`src/rtl/transmitter_pkg.sv`:
```
// Shared constants, sample type and arithmetic helpers for the QPSK transmitter.
package transmitter_pkg;

    localparam int DATA_W      = 7;
    localparam int DATA_TAP_A  = 6;
    localparam int DATA_TAP_B  = 5;
    localparam int NOISE_W     = 15;
    localparam int NOISE_TAP_A = 14;
    localparam int NOISE_TAP_B = 13;

    typedef logic signed [3:0] qpsk_level_t;

    // Clamp a 5-bit sum into the 4-bit channel range [-8,+7].
    function automatic qpsk_level_t sat4(input logic signed [4:0] v);
        if (v > 5'sd7) begin
            return 4'sd7;
        end
        if (v < -5'sd8) begin
            return -4'sd8;
        end
        return v[3:0];
    endfunction

    // 2-bit noise field to impairment: 01 -> +1, 10 -> -1, 00/11 -> 0.
    function automatic qpsk_level_t noise_map(input logic [1:0] f);
        case (f)
            2'b01:   return 4'sd1;
            2'b10:   return -4'sd1;
            default: return 4'sd0;
        endcase
    endfunction

endpackage

```
`src/rtl/transmitter_if.sv`:
```
// Control inputs and channel sample outputs of the transmitter.
interface transmitter_if;
    import transmitter_pkg::*;

    logic        has_error;
    logic        IsTransmit;
    qpsk_level_t channel_outI;
    qpsk_level_t channel_outQ;

    // master: the transmitter sourcing the channel; slave: whoever drives/consumes it.
    modport master (input has_error, input IsTransmit,
                    output channel_outI, output channel_outQ);
    modport slave  (output has_error, output IsTransmit,
                    input channel_outI, input channel_outQ);
endinterface

```
`src/rtl/transmitter_lfsr_gen.sv`:
```
// Fibonacci LFSR, shift-left form {s[W-2:0], s[TAP_A]^s[TAP_B]}, optionally two steps per enable.
// Latency: state updates on the enabled edge; no backpressure beyond the enable.
// Exposes only the low OUT_W bits, which is all the consumers need.
module lfsr_gen #(
    parameter int               WIDTH = 7,
    parameter int               TAP_A = 6,
    parameter int               TAP_B = 5,
    parameter logic [WIDTH-1:0] SEED  = {WIDTH{1'b1}},
    parameter bit               STEP2 = 1'b0,
    parameter int               OUT_W = 2
) (
    input  logic             clk,
    input  logic             rst_n,
    input  logic             en,
    output logic [OUT_W-1:0] low_bits
);

    logic [WIDTH-1:0] state;
    logic [WIDTH-1:0] state_nxt;

    function automatic logic [WIDTH-1:0] step(input logic [WIDTH-1:0] s);
        return {s[WIDTH-2:0], s[TAP_A] ^ s[TAP_B]};
    endfunction

    always_comb begin
        state_nxt = step(state);
        if (STEP2) begin
            state_nxt = step(step(state));
        end
    end

    always_ff @(posedge clk or negedge rst_n) begin
        if (!rst_n) begin
            state <= SEED;
        end else if (en) begin
            state <= state_nxt;
        end
    end

    assign low_bits = state[OUT_W-1:0];

endmodule

```
`src/rtl/transmitter.sv`:
```
// QPSK baseband source: PRBS7 bits -> +/-AMP I/Q symbols held SYM_DIV clocks, optional +/-1 impairment.
// Latency: symbol loads on the counter==0 edge and reaches channel_outI/Q one edge later.
// Backpressure: IsTransmit=0 freezes counter, data LFSR and symbol; outputs read 0 while paused.
module transmitter
    import transmitter_pkg::*;
#(
    parameter int         SYM_DIV    = 4,
    parameter int         AMP        = 3,
    parameter logic [6:0] PRBS_SEED  = 7'h7F,
    parameter logic [14:0] NOISE_SEED = 15'h0001
) (
    input  logic          sys_clk,
    input  logic          reset,
    transmitter_if.master tx
);

    localparam int          CNT_W   = $clog2(SYM_DIV);
    localparam qpsk_level_t LVL_POS = 4'(AMP);
    localparam qpsk_level_t LVL_NEG = 4'(-AMP);

    logic [CNT_W-1:0] sym_cnt;
    logic             sym_load;
    logic             sym_last;
    logic [1:0]       data_bits;
    logic [3:0]       noise_bits;
    qpsk_level_t      sym_i;
    qpsk_level_t      sym_q;
    qpsk_level_t      noise_i;
    qpsk_level_t      noise_q;
    logic signed [4:0] sum_i;
    logic signed [4:0] sum_q;

    assign sym_load = tx.IsTransmit && (sym_cnt == '0);
    assign sym_last = (sym_cnt == CNT_W'(SYM_DIV - 1));

    // Two data bits are consumed per symbol, so the data LFSR steps twice per load.
    lfsr_gen #(
        .WIDTH (DATA_W),
        .TAP_A (DATA_TAP_A),
        .TAP_B (DATA_TAP_B),
        .SEED  (PRBS_SEED),
        .STEP2 (1'b1),
        .OUT_W (2)
    ) u_data_lfsr (
        .clk      (sys_clk),
        .rst_n    (reset),
        .en       (sym_load),
        .low_bits (data_bits)
    );

    // Noise runs freely so the impairment pattern is independent of pausing.
    lfsr_gen #(
        .WIDTH (NOISE_W),
        .TAP_A (NOISE_TAP_A),
        .TAP_B (NOISE_TAP_B),
        .SEED  (NOISE_SEED),
        .STEP2 (1'b0),
        .OUT_W (4)
    ) u_noise_lfsr (
        .clk      (sys_clk),
        .rst_n    (reset),
        .en       (1'b1),
        .low_bits (noise_bits)
    );

    always_ff @(posedge sys_clk or negedge reset) begin
        if (!reset) begin
            sym_cnt <= '0;
        end else if (tx.IsTransmit) begin
            sym_cnt <= sym_last ? '0 : sym_cnt + 1'b1;
        end
    end

    always_ff @(posedge sys_clk or negedge reset) begin
        if (!reset) begin
            sym_i <= '0;
            sym_q <= '0;
        end else if (sym_load) begin
            sym_i <= data_bits[1] ? LVL_NEG : LVL_POS;
            sym_q <= data_bits[0] ? LVL_NEG : LVL_POS;
        end
    end

    always_comb begin
        noise_i = '0;
        noise_q = '0;
        if (tx.has_error) begin
            noise_i = noise_map(noise_bits[1:0]);
            noise_q = noise_map(noise_bits[3:2]);
        end
        sum_i = {sym_i[3], sym_i} + {noise_i[3], noise_i};
        sum_q = {sym_q[3], sym_q} + {noise_q[3], noise_q};
    end

    always_ff @(posedge sys_clk or negedge reset) begin
        if (!reset) begin
            tx.channel_outI <= '0;
            tx.channel_outQ <= '0;
        end else if (tx.IsTransmit) begin
            tx.channel_outI <= sat4(sum_i);
            tx.channel_outQ <= sat4(sum_q);
        end else begin
            tx.channel_outI <= '0;
            tx.channel_outQ <= '0;
        end
    end

endmodule

```
`src/flat_wrapper.sv`:
```
// flat-port wrapper written by rule: the top's interface ports become plain ports
module transmitter_flat import transmitter_pkg::*;
#(
    parameter int         SYM_DIV    = 4,
    parameter int         AMP        = 3,
    parameter logic [6:0] PRBS_SEED  = 7'h7F,
    parameter logic [14:0] NOISE_SEED = 15'h0001
)
  (sys_clk, reset, tx_has_error, tx_IsTransmit, tx_channel_outI, tx_channel_outQ);
  transmitter_if tx_i ();
  input  logic sys_clk;
  input  logic reset;
  input wire logic [$bits(tx_i.has_error)-1:0] tx_has_error;
  input wire logic [$bits(tx_i.IsTransmit)-1:0] tx_IsTransmit;
  output wire logic [$bits(tx_i.channel_outI)-1:0] tx_channel_outI;
  output wire logic [$bits(tx_i.channel_outQ)-1:0] tx_channel_outQ;
  assign tx_i.has_error = tx_has_error;
  assign tx_i.IsTransmit = tx_IsTransmit;
  assign tx_channel_outI = tx_i.channel_outI;
  assign tx_channel_outQ = tx_i.channel_outQ;
  transmitter #(.SYM_DIV(SYM_DIV), .AMP(AMP), .PRBS_SEED(PRBS_SEED), .NOISE_SEED(NOISE_SEED)) u_core (.sys_clk(sys_clk), .reset(reset), .tx(tx_i));
endmodule
```
`config.mk`:
```
export PLATFORM = asap7
export DESIGN_NAME = transmitter_flat
export DESIGN_NICKNAME = d
export VERILOG_FILES = /design/src/rtl/transmitter_pkg.sv /design/src/rtl/transmitter_if.sv /design/src/rtl/transmitter_lfsr_gen.sv /design/src/rtl/transmitter.sv /design/src/flat_wrapper.sv
export SDC_FILE = /design/constraint.sdc
export NUM_CORES = 1
export LEC_CHECK = 0
export ABC_AREA = 0
export BUFFER_PORTS_ARGS = -buffer_cell BUFx2_ASAP7_75t_R
export CELL_PAD_IN_SITES_DETAIL_PLACEMENT = 2
export CELL_PAD_IN_SITES_GLOBAL_PLACEMENT = 2
export CORE_UTILIZATION = 40
export CORNER = WC
export DETAILED_ROUTE_END_ITERATION = 10
export PLACE_DENSITY_LB_ADDON = 0.1
export SETUP_SLACK_MARGIN = 2.0
export SYNTH_ARGS = -nofsm -noshare
export SYNTH_HDL_FRONTEND = slang
export SYNTH_SLANG_ARGS = --single-unit
export TNS_END_PERCENT = 30
```
`constraint.sdc`:
```
# times in ps, capacitances in fF
create_clock -name sys_clk -period 500 [get_ports sys_clk]
set_clock_uncertainty 15 [all_clocks]
set_input_delay 125 -clock sys_clk [delete_from_list [all_inputs] [get_ports sys_clk]]
set_output_delay 125 -clock sys_clk [all_outputs]
set_load 3 [all_outputs]
```
==> impl_results.rst, run 1 <==
.. list-table::
   :header-rows: 1

   * - Metric
     - Value
   * - Run status
     - finished clean
   * - Post-DR wirelength/cell
     - 1.45 um
   * - Number of pins exceeding their max-slew limit in the final report
     - 0
   * - CORE AREA
     - 53.9 um^2
   * - Crit start category
     - register
   * - Final number of hold-violating endpoints
     - 0
   * - Maximum fanout along the worst path
     - 3
   * - Relative contribution of sequential cells to total power
     - 47.9%
   * - Aggregate routed wire length
     - 334 um
   * - Part of the power in combinational logic
     - 27.6%
   * - Final weighted congestion in routability-driven placement
     - 0.491
   * - Adder-cell share of the synthesized area
     - 3.68%
   * - Total congestion overflow
     - 0
   * - Total track usage
     - 5.25%
   * - RSZ-0062 raised after global routing
     - false
   * - FMAX
     - 2490 MHz
   * - Mapped cell area
     - 22.2 um^2
   * - TritonCTS clock tree
     - done
   * - Area after DPL
     - 25.5 um^2
   * - Number of buffer cells added on primary ports
     - 11
   * - Clock tree root buffer cell
     - BUFx2_ASAP7_75t_R
   * - Drt first pass iters
     - 2
   * - Worst Setup Slack, final
     - 97.6 ps
   * - Sequential share of the synthesized area
     - 63.2%
   * - Mapped Cells
     - 126
   * - Post-route fraction of the period consumed by the critical path
     - 80.5%
   * - Arr. time, crit path
     - 442 ps
   * - Warnings, synthesis
     - 1
   * - Top-Level Pins
     - 12
   * - Leakage power total
     - 198 nW
   * - Total length of routed M4 wires
     - 15 um
   * - Parity-gate share of the synthesized area counting xor and xnor cells
     - 5.06%
   * - Antenna fix cells
     - 0
   * - Main combinational cell family by area after synthesis
     - simple AND/OR/NAND/NOR gates
   * - Portion of synthesized cell area occupied by the leading cell type
     - 63.2%
   * - Buffers from clock root to sink, at most
     - 2
   * - Floorplan die area
     - 89.3 um^2
   * - Compound-Gate Fraction of Synth Area
     - 7.49%
   * - Final worst path period need
     - 402 ps
   * - Sum of routed wire segments on M2
     - 122 um
   * - Initial detailed-routing violation count
     - 30
   * - Mean cell area of the mapped netlist
     - 0.176 um^2
   * - Clock share of power
     - 24.6%
   * - Final sum of negative setup slack
     - 0 ps
   * - Power Internal
     - 0.128 mW
   * - Area growth syn-to-layout
     - 18.9%
   * - PwrDens
     - 7170 nW/um^2
   * - Critical Path Sink Type
     - register
   * - Classification of the worst setup path
     - reg2reg
   * - Leading post-synthesis cells by instance count
     - DFFASRHQNx1_ASAP7_75t_R, INVx1_ASAP7_75t_R, AOI21x1_ASAP7_75t_R
   * - Placement Setup Slack
     - 63.8 ps
   * - Vias in the first global route
     - 1177
   * - Number of unique standard cell types used by synthesis
     - 17
   * - Simple-gate share of the synthesized area
     - 10.7%
   * - Worst-margin pin slew
     - 200 ps
   * - Number of rows in the core area
     - 27
   * - Ranking of synthesized cells by area
     - DFFASRHQNx1_ASAP7_75t_R, INVx1_ASAP7_75t_R, AOI21x1_ASAP7_75t_R
   * - Post-layout nets
     - 183
   * - Tightest Hold Check Type
     - reg2reg
   * - Via total after detailed routing
     - 1120
   * - Biggest area consumer among synthesized cells
     - DFFASRHQNx1_ASAP7_75t_R
   * - Quantity of gates resized following cts
     - 0
   * - Number of flip-flops and latches in the synthesized netlist
     - 37
   * - Average vias per placed instance
     - 4.87
   * - Number of CTS-inserted buffers
     - 5
   * - Sum of M3 wire segment lengths after detailed routing
     - 190 um
   * - Initial standard-cell utilization of the core
     - 41.1%
   * - Y dimension of the die
     - 9.45 um
   * - Worst voltage drop across the vdd grid
     - 1.26 mV
   * - Worst-path clk slew
     - 54 ps
   * - Maximum number of pins on one net before global-route repair
     - 28
   * - Clock latency on the worst-skew pair
     - 78 ps
   * - Synth async-reset ratio
     - 100%
   * - Fraction of final layout cells with drive strength greater than 1
     - 23.3%
   * - Most common cell in the synthesized netlist
     - DFFASRHQNx1_ASAP7_75t_R
   * - Post-route cell area
     - 26.4 um^2
   * - Slew margin rel.
     - 37.6%
   * - Number of buffers inserted to repair setup after CTS
     - 0
   * - Number of DRC violations after detailed routing
     - 0
   * - Switching power as a share of total power
     - 32.4%
   * - Number of setup violations in the final report
     - 0
   * - Remaining antenna violation count
     - 0
   * - Die Span X
     - 9.45 um
   * - Maximum level of the CTS H-tree
     - 2
   * - Clock net sink count
     - 37
   * - Hold bufs inserted after CTS
     - 0
   * - Detailed Place HPWL
     - 257 um
   * - Number of maximum-capacitance violations
     - 0
   * - Switching component of the power
     - 0.0613 mW
   * - Data required, critical path
     - 539 ps
   * - Power consumption
     - 0.189 mW
   * - First-pass GRT wire length
     - 572 um
   * - Commonest register cell after synthesis
     - DFFASRHQNx1_ASAP7_75t_R
[metrics by stage]
step | hold WS [ps] | util (%) | instances
4_1_cts | 49.2 | 48.9 | 230
3_3_place_gp | 53.1 | 47.2 | 222
5_1_grt | 53.1 | 48.9 | 230
2_1_floorplan | 52.2 | - | 162
3_5_place_dp | 54.5 | 47.2 | 222
6_report | 48.6 | 48.9 | 230
[power groups by stage]
stage / Combinational (mW) / Clock, mW / Sequential, mW
after detailed placement: 0.0526 / 0 / 0.0929
final: 0.0521 / 0.0464 / 0.0906
after floorplan: 0.0546 / 0 / 0.0860
after global routing: 0.0553 / 0.0491 / 0.0921
after global placement: 0.0511 / 0 / 0.0920
after CTS: 0.0529 / 0.0472 / 0.0911
[flip-flops by register name, summed over array words and instances (netlist names)]
register / count
u_core.sym_i: 2
u_core.tx.channel_outQ: 4
u_core.u_noise_lfsr.state: 15
u_core.sym_q: 3
u_core.u_data_lfsr.state: 7
u_core.sym_cnt: 2
u_core.tx.channel_outI: 4
[critical path, cell delays in order, from the launching register on]
cell and delay [ps]:
DFFASRHQNx1_ASAP7_75t_R 115, XOR2x2_ASAP7_75t_R 66, AND3x1_ASAP7_75t_R 45, FAx1_ASAP7_75t_R 36
FAx1_ASAP7_75t_R 65, AND2x2_ASAP7_75t_R 40
[routing by layer]
metal | up-vias | track usage (%) | share of wire [%]
M3 | 27 | 11.6 | 57
M4 | 6 | 1.99 | 4.5
M7 | - | 0 | 0
M1 | 422 | - | -
M5 | 0 | 1.74 | 1.8
M2 | 665 | 10.1 | 37
M6 | 0 | 0 | 0
[cell families after synthesis]
family	Yosys count
xor+xnor	7
compound gates	15
buf+inv	38
flops	37
simple gates	24
fa+ha+maj	4
other cells	1
[cells in the final DEF (no fill, tap or decap)]
cell	instances
AND2x2_ASAP7_75t_R	7
AND3x1_ASAP7_75t_R	6
AND4x1_ASAP7_75t_R	5
AOI21x1_ASAP7_75t_R	9
BUFx10_ASAP7_75t_R	1
BUFx2_ASAP7_75t_R	17
BUFx8_ASAP7_75t_R	2
DFFASRHQNx1_ASAP7_75t_R	37
FAx1_ASAP7_75t_R	4
INVx1_ASAP7_75t_R	32
NAND2x1_ASAP7_75t_R	5
NAND3x2_ASAP7_75t_R	1
OA21x2_ASAP7_75t_R	6
TIEHIx1_ASAP7_75t_R	37
XNOR2x2_ASAP7_75t_R	2
XOR2x2_ASAP7_75t_R	5
[cell type report]
type	instances	area (um^2)
Fill cell	337	27.5
Sequential cell	37	14.0
Multi-Input combinational cell	50	5.98
Tie cell	37	1.62
Tap cell	54	1.57
Inverter	32	1.40
Clock buffer	8	0.919
Timing Repair Buffer	12	0.875
[worst paths after layout]
| kind | from | end | slack, ps | cells past startpoint |
|---|---|---|---|---|
| worst max register to register | u_core.u_noise_lfsr.state[0] | u_core.tx.channel_outI[2] | 98 | 5 |
| max in group asynchronous | reset | u_core.u_noise_lfsr.state[4] | 272 | 2 |
| worst min-delay path | u_core.u_noise_lfsr.state[11] | u_core.u_noise_lfsr.state[12] | 49 | 1 |
| worst min register to register | u_core.u_noise_lfsr.state[11] | u_core.u_noise_lfsr.state[12] | 49 | 1 |
| min in group asynchronous | reset | u_core.u_noise_lfsr.state[13] | 56 | 1 |
| worst max-delay path | u_core.u_noise_lfsr.state[0] | u_core.tx.channel_outI[2] | 98 | 5 |
(Power assumes the default switching activity.)
==> inputs of run 2 (changes only) <==
==> constraint.sdc (replaced) <==
# times in ps, capacitances in fF
create_clock -name sys_clk -period 395 [get_ports sys_clk]
set_clock_uncertainty 15 [all_clocks]
set_input_delay 98.75 -clock sys_clk [delete_from_list [all_inputs] [get_ports sys_clk]]
set_output_delay 98.75 -clock sys_clk [all_outputs]
set_load 3 [all_outputs]
==> impl_results.rst, run 2 (synthesis results as in run 1) <==
.. list-table::
   :header-rows: 1

   * - Metric
     - Value
   * - Aggregate routed wire length
     - 338 um (+1.2%)
   * - Placement Setup Slack
     - -0.429 ps (-64.2 ps)
   * - Reg-to-reg startpoint
     - u_core.u_noise_lfsr.state[2]
   * - Worst setup path startpoint
     - u_core.u_noise_lfsr.state[2]
   * - Antenna fix cells
     - 0 (unchanged)
   * - Final weighted congestion in routability-driven placement
     - 0.499 (+1.5%)
   * - Post-layout nets
     - 191 (+4.4%)
   * - First-pass GRT wire length
     - 589 um (+3.0%)
   * - Via total after detailed routing
     - 1170 (+4.5%)
   * - Area occupied by multi-input gates
     - 5.98 um^2 (unchanged)
   * - Worst-path clk slew
     - 49 ps (-5 ps)
   * - Final worst path period need
     - 395 ps (-7.19 ps)
   * - Post-route cell area
     - 26.7 um^2 (+0.99%)
   * - Post-route fraction of the period consumed by the critical path
     - 100% (+20 points)
   * - FF/Latch Area
     - 14.0 um^2 (unchanged)
   * - Switching component of the power
     - 0.0769 mW (+26%)
   * - Area growth syn-to-layout
     - 20.1%
   * - Clock share of power
     - 18.5% (-6.1 points)
   * - Part of the power in combinational logic
     - 32.4% (+4.8 points)
   * - CORE AREA
     - 53.9 um^2 (unchanged)
   * - Tightest Hold Check Type
     - in2async
   * - Switching power as a share of total power
     - 34.2% (+1.8 points)
   * - Commonest cells after routing, fill and taps aside
     - DFFASRHQNx1_ASAP7_75t_R, TIEHIx1_ASAP7_75t_R, INVx1_ASAP7_75t_R
   * - Total congestion overflow
     - 0 (unchanged)
   * - Initial standard-cell utilization of the core
     - 41.1% (unchanged)
   * - PwrDens
     - 8440 nW/um^2 (+18%)
   * - Number of rows in the core area
     - 27 (unchanged)
   * - Clock latency on the worst-skew pair
     - 75 ps (-3 ps)
   * - Layout fillers
     - 355 (+5.3%)
   * - Relative contribution of sequential cells to total power
     - 49.0% (+1.1 points)
   * - Area after DPL
     - 26.1 um^2 (+2.3%)
   * - Worst setup slack for register-to-register paths
     - -0.2 ps (-98 ps)
   * - Arr. time, crit path
     - 429 ps (-12 ps)
   * - Final worst hold slack
     - 26.0 ps (-22.6 ps)
   * - Floorplan die area
     - 89.3 um^2 (unchanged)
   * - Classification of the worst setup path
     - reg2reg
   * - Average vias per placed instance
     - 4.92 (+0.95%)
   * - Detailed Place HPWL
     - 262 um (+1.7%)
   * - Number of maximum-capacitance violations
     - 0 (unchanged)
   * - Top-Level Pins
     - 12 (unchanged)
   * - Hold bufs inserted after CTS
     - 0 (unchanged)
   * - Regs by FF count
     - u_core.u_noise_lfsr.state (15), u_core.u_data_lfsr.state (7)
   * - Buffers from clock root to sink, at most
     - 2 (unchanged)
   * - Worst voltage drop across the vdd grid
     - 1.89 mV (+50%)
   * - Maximum fanout along the worst path
     - 3 (unchanged)
   * - Register bank with the most flops
     - u_core.u_noise_lfsr.state
   * - Crit start category
     - register
   * - Maximum level of the CTS H-tree
     - 2 (unchanged)
   * - Run status
     - finished, violations left
   * - Worst-margin pin slew
     - 182 ps (-18.2 ps)
   * - Data required, critical path
     - 429 ps (-110 ps)
   * - Number of setup violations in the final report
     - 1 (+1)
   * - Maximum number of pins on one net before global-route repair
     - 25 (-11%)
   * - Clock tree root buffer cell
     - BUFx2_ASAP7_75t_R
   * - Number of DRC violations after detailed routing
     - 0 (unchanged)
   * - Remaining antenna violation count
     - 0 (unchanged)
   * - Worst Setup Slack, final
     - -0.176 ps (-97.8 ps)
   * - Vias in the first global route
     - 1243 (+5.6%)
   * - Number of pins exceeding their max-slew limit in the final report
     - 0 (unchanged)
   * - Leakage power total
     - 203 nW (+2.6%)
   * - Initial detailed-routing violation count
     - 8 (-73%)
   * - Y dimension of the die
     - 9.45 um (unchanged)
   * - Number of CTS-inserted buffers
     - 5 (unchanged)
   * - Slew margin rel.
     - 43.3% (+5.7 points)
   * - Worst setup endpoint
     - u_core.tx.channel_outQ[2]
   * - Drt first pass iters
     - 2 (unchanged)
   * - R2R depth
     - 5 (unchanged)
   * - RSZ-0062 raised after global routing
     - true
   * - Die Span X
     - 9.45 um (unchanged)
   * - Clock net sink count
     - 37 (unchanged)
   * - Critical Path Sink Type
     - register
   * - Number of buffer cells added on primary ports
     - 11 (unchanged)
   * - Power consumption
     - 0.225 mW (+19%)
   * - FMAX
     - 2530 MHz (+1.8%)
   * - Power Internal
     - 0.148 mW (+16%)
   * - Post-DR wirelength/cell
     - 1.42 um (-2.2%)
   * - TritonCTS clock tree
     - done
   * - Fraction of final layout cells with drive strength greater than 1
     - 26.6% (+3.3 points)
   * - Crit Reg-Reg Endpoint
     - u_core.tx.channel_outQ[2]
   * - Failing checks
     - negative setup slack
   * - Final number of hold-violating endpoints
     - 0 (unchanged)
   * - Final sum of negative setup slack
     - -0.176 ps (-0.176 ps)
   * - Number of flip-flops under the largest register name
     - 15 (unchanged)
   * - Total track usage
     - 5.41% (+0.15 points)
run 2: how the worst min path moves through the flow:
stage | startpoint | to | slack (ps) | cells after the start
after global placement | u_core.u_noise_lfsr.state[4] | u_core.u_noise_lfsr.state[5] | 55 | 1
after global routing | reset | u_core.sym_i[1] | 25 | 1
after CTS | reset | u_core.u_noise_lfsr.state[14] | 26 | 1
after floorplan | reset | u_core.u_data_lfsr.state[0] | 41 | 0
final | reset | u_core.u_noise_lfsr.state[14] | 26 | 1
after detailed placement | u_core.u_noise_lfsr.state[8] | u_core.u_noise_lfsr.state[9] | 53 | 1
run 2: worst max-delay path: stages (launching register included):
cell and delay [ps]:
DFFASRHQNx1_ASAP7_75t_R 107, XOR2x2_ASAP7_75t_R 65, AND3x1_ASAP7_75t_R 45, FAx1_ASAP7_75t_R 36, FAx1_ASAP7_75t_R 60, AND2x2_ASAP7_75t_R 39
run 2: layer usage:
| metal | routed length, um | up-vias | global-route usage [%] |
|---|---|---|---|
| M4 | 20 | 7 | 2.22 |
| M5 | 6 | 0 | 1.74 |
| M3 | 188 | 41 | 11.9 |
| M7 | 0 | - | 0 |
| M6 | 0 | 0 | 0 |
| M2 | 122 | 683 | 10.4 |
| M1 | - | 439 | - |
run 2: cell type report:
class	count	area share [%]
Sequential cell	37	52.6
Multi-Input combinational cell	50	22.4
Tie cell	37	6.07
Tap cell	54	5.91
Timing Repair Buffer	20	5.53
Inverter	32	5.25
Clock buffer	8	2.19
run 2: repair_timing:
action	CTS	global route
endpoints found under the setup margin	2	2
resized for setup	0	0
setup buffers	0	0
run 2: power groups by stage:
stage | logic (mW) | clock network, mW | registers, mW
floorplan | 0.0691 | 0 | 0.109
global route | 0.0778 | 0.0456 | 0.112
global placement | 0.0718 | 0 | 0.112
finish | 0.0730 | 0.0417 | 0.110
detailed placement | 0.0737 | 0 | 0.113
CTS | 0.0741 | 0.0432 | 0.111
run 2: metrics by stage:
| step | instances | utilization [%] |
|---|---|---|
| final | 238 | 49.4 |
| after global routing | 238 | 49.4 |
| after CTS | 238 | 49.4 |
| after detailed placement | 230 | 48.3 |
| after global placement | 230 | 48.3 |
| after floorplan | 162 | - |
==> inputs of run 3 (changes only) <==
--- a/config.mk
+++ b/config.mk
@@ -9,7 +9,7 @@
 export BUFFER_PORTS_ARGS = -buffer_cell BUFx2_ASAP7_75t_R
 export CELL_PAD_IN_SITES_DETAIL_PLACEMENT = 2
 export CELL_PAD_IN_SITES_GLOBAL_PLACEMENT = 2
-export CORE_UTILIZATION = 40
+export CORE_UTILIZATION = 43
 export CORNER = WC
 export DETAILED_ROUTE_END_ITERATION = 10
 export PLACE_DENSITY_LB_ADDON = 0.1
==> impl_results.rst, run 3 (synthesis results as in run 1) <==
.. list-table::
   :header-rows: 1

   * - Metric
     - Value
   * - Classification of the worst setup path
     - reg2reg
   * - Leakage power total
     - 216 nW (+6.4%)
   * - Commonest cells after routing, fill and taps aside
     - DFFASRHQNx1_ASAP7_75t_R, TIEHIx1_ASAP7_75t_R, INVx1_ASAP7_75t_R
   * - Register bank with the most flops
     - u_core.u_noise_lfsr.state
   * - FMAX
     - 2560 MHz (+1.2%)
   * - Buffers from clock root to sink, at most
     - 2 (unchanged)
   * - Worst voltage drop across the vdd grid
     - 1.46 mV (-22%)
   * - Initial detailed-routing violation count
     - 18 (+10)
   * - Maximum number of pins on one net before global-route repair
     - 21 (-16%)
   * - Number of pins exceeding their max-slew limit in the final report
     - 0 (unchanged)
   * - Number of rows in the core area
     - 26 (-3.7%)
   * - Y dimension of the die
     - 9.18 um (-2.8%)
   * - Die Span X
     - 9.18 um (-2.8%)
   * - Drt first pass iters
     - 2 (unchanged)
   * - Number of setup violations in the final report
     - 0 (-1)
   * - Antenna fix cells
     - 0 (unchanged)
   * - Fraction of final layout cells with drive strength greater than 1
     - 28.5% (+1.9 points)
   * - Average vias per placed instance
     - 4.82 (-1.9%)
   * - Final weighted congestion in routability-driven placement
     - 0.492 (-1.2%)
   * - Power consumption
     - 0.239 mW (+6.3%)
   * - Critical Path Sink Type
     - register
   * - Regs by FF count
     - u_core.u_noise_lfsr.state (15), u_core.u_data_lfsr.state (7)
   * - PwrDens
     - 8850 nW/um^2 (+4.8%)
   * - Number of maximum-capacitance violations
     - 0 (unchanged)
   * - Worst Setup Slack, final
     - 4.58 ps (+4.76 ps)
   * - Via total after detailed routing
     - 1148 (-1.9%)
   * - Sum of routed wire segments on M2
     - 110 um (-9.8%)
   * - First-pass GRT wire length
     - 599 um (+1.7%)
   * - Vias in the first global route
     - 1264 (+1.7%)
   * - Area growth syn-to-layout
     - 21.8%
   * - CORE AREA
     - 50.0 um^2 (-7.2%)
   * - Data required, critical path
     - 430 ps (about the same)
   * - Slew margin rel.
     - 52.9% (+9.7 points)
   * - Aggregate routed wire length
     - 340 um (+0.59%)
   * - Number of CTS-inserted buffers
     - 5 (unchanged)
   * - Run status
     - finished clean
   * - Initial standard-cell utilization of the core
     - 44.3% (+3.2 points)
   * - Post-DR wirelength/cell
     - 1.43 um (+0.59%)
   * - Sum of M3 wire segment lengths after detailed routing
     - 198 um (+5.3%)
   * - Maximum fanout along the worst path
     - 2 (-1)
   * - Placement Setup Slack
     - -7.30 ps (-6.87 ps)
   * - Arr. time, crit path
     - 425 ps (-4 ps)
   * - Top-Level Pins
     - 12 (unchanged)
   * - Total track usage
     - 5.70% (+0.29 points)
   * - TritonCTS clock tree
     - done
   * - Final worst path period need
     - 390 ps (-4.76 ps)
   * - Clock tree root buffer cell
     - BUFx2_ASAP7_75t_R
   * - Final number of hold-violating endpoints
     - 0 (unchanged)
   * - Clock latency on the worst-skew pair
     - 77 ps (about the same)
   * - Number of DRC violations after detailed routing
     - 0 (unchanged)
   * - Clock net sink count
     - 37 (unchanged)
   * - RSZ-0062 raised after global routing
     - true
   * - Worst-margin pin slew
     - 151 ps (-30.9 ps)
   * - Number of buffer cells added on primary ports
     - 11 (unchanged)
   * - Worst-path clk slew
     - 51 ps (+2 ps)
   * - Total length of routed M4 wires
     - 24 um (+20%)
   * - Layout fillers
     - 321 (-9.6%)
   * - Total congestion overflow
     - 0 (unchanged)
   * - Post-layout nets
     - 193 (+1.0%)
   * - Detailed Place HPWL
     - 269 um (+2.8%)
   * - Maximum level of the CTS H-tree
     - 2 (unchanged)
   * - Post-route fraction of the period consumed by the critical path
     - 98.8% (-1.2 points)
   * - Tightest Hold Check Type
     - in2async
   * - Number of flip-flops under the largest register name
     - 15 (unchanged)
   * - Remaining antenna violation count
     - 0 (unchanged)
   * - Crit start category
     - register
   * - Floorplan die area
     - 84.3 um^2 (-5.5%)
[run 3: cell count changes in the layout (fill, tap and decap cells not counted)]
| cell | change |
|---|---|
| BUFx10_ASAP7_75t_R | +2 |
| AND3x2_ASAP7_75t_R | +2 |
| AND3x1_ASAP7_75t_R | -2 |
[run 3: what timing repair did]
| action | 4_1_cts | 5_1_grt |
|---|---|---|
| setup buffers | 2 | 0 |
| cloned | 0 | 0 |
| hold buffers | 0 | 0 |
| setup endpoints to repair | 2 | 3 |
| resized for setup | 2 | 0 |
| pin swaps | 7 | 4 |
| hold endpoints to repair | 0 | 0 |
[run 3: layer usage]
metal  share of wire [%]  global-route usage, %
M6                     0                      0
M3                    58                   12.8
M2                    32                   10.9
M5                   1.8                   1.60
M7                     0                      0
M4                   7.1                   2.16
[run 3: worst max-delay path: stages, from the launching register on]
cell and delay [ps]:
DFFASRHQNx1_ASAP7_75t_R 107, XOR2x2_ASAP7_75t_R 60, AND3x2_ASAP7_75t_R 47, FAx1_ASAP7_75t_R 36, FAx1_ASAP7_75t_R 59, AND2x2_ASAP7_75t_R 39
[run 3: worst paths after layout]
path                       cells past startpoint                    startpoint                             to  slack (ps)
setup / recovery                               5  u_core.u_noise_lfsr.state[2]      u_core.tx.channel_outQ[2]           5
min in group sys_clk                           1  u_core.u_noise_lfsr.state[9]  u_core.u_noise_lfsr.state[10]          50
hold / removal                                 1                         reset   u_core.u_noise_lfsr.state[4]          18
hold reg to reg                                1  u_core.u_noise_lfsr.state[9]  u_core.u_noise_lfsr.state[10]          50
setup reg to reg                               5  u_core.u_noise_lfsr.state[2]      u_core.tx.channel_outQ[2]           5
max in group asynchronous                      2                         reset      u_core.tx.channel_outQ[2]         216
[run 3: area by class of cell]
type                       count  area (um^2)  share of cell area, %
tap                           52         1.52                   5.61
timing repair buffer          22         1.62                   5.99
inverter                      32         1.40                   5.18
tie                           37         1.62                   5.99
clock buffer                   8        0.846                   3.13
sequential                    37         14.0                   51.9
multi-input combinational     50         6.01                   22.2
[run 3: where the power goes]
part | switching (mW) | internal, mW
registers | 0.0148 | 0.0955
logic | 0.0364 | 0.0365
clock network | 0.0271 | 0.0286
[run 3: metrics by stage]
step / cells / utilization (%) / instance area (um^2) / hold WS [ps] / setup TNS, ps
floorplan: 162 / - / 23.8 / 40.9 / 0
global placement: 228 / 52.0 / 26.0 / 52.9 / 0
detailed placement: 228 / 52.0 / 26.0 / 53.9 / -7.30
CTS: 238 / 54.0 / 27.0 / 16.4 / -7.50
global route: 238 / 54.0 / 27.0 / 15.3 / -14.0
finish: 238 / 54.0 / 27.0 / 17.7 / 0
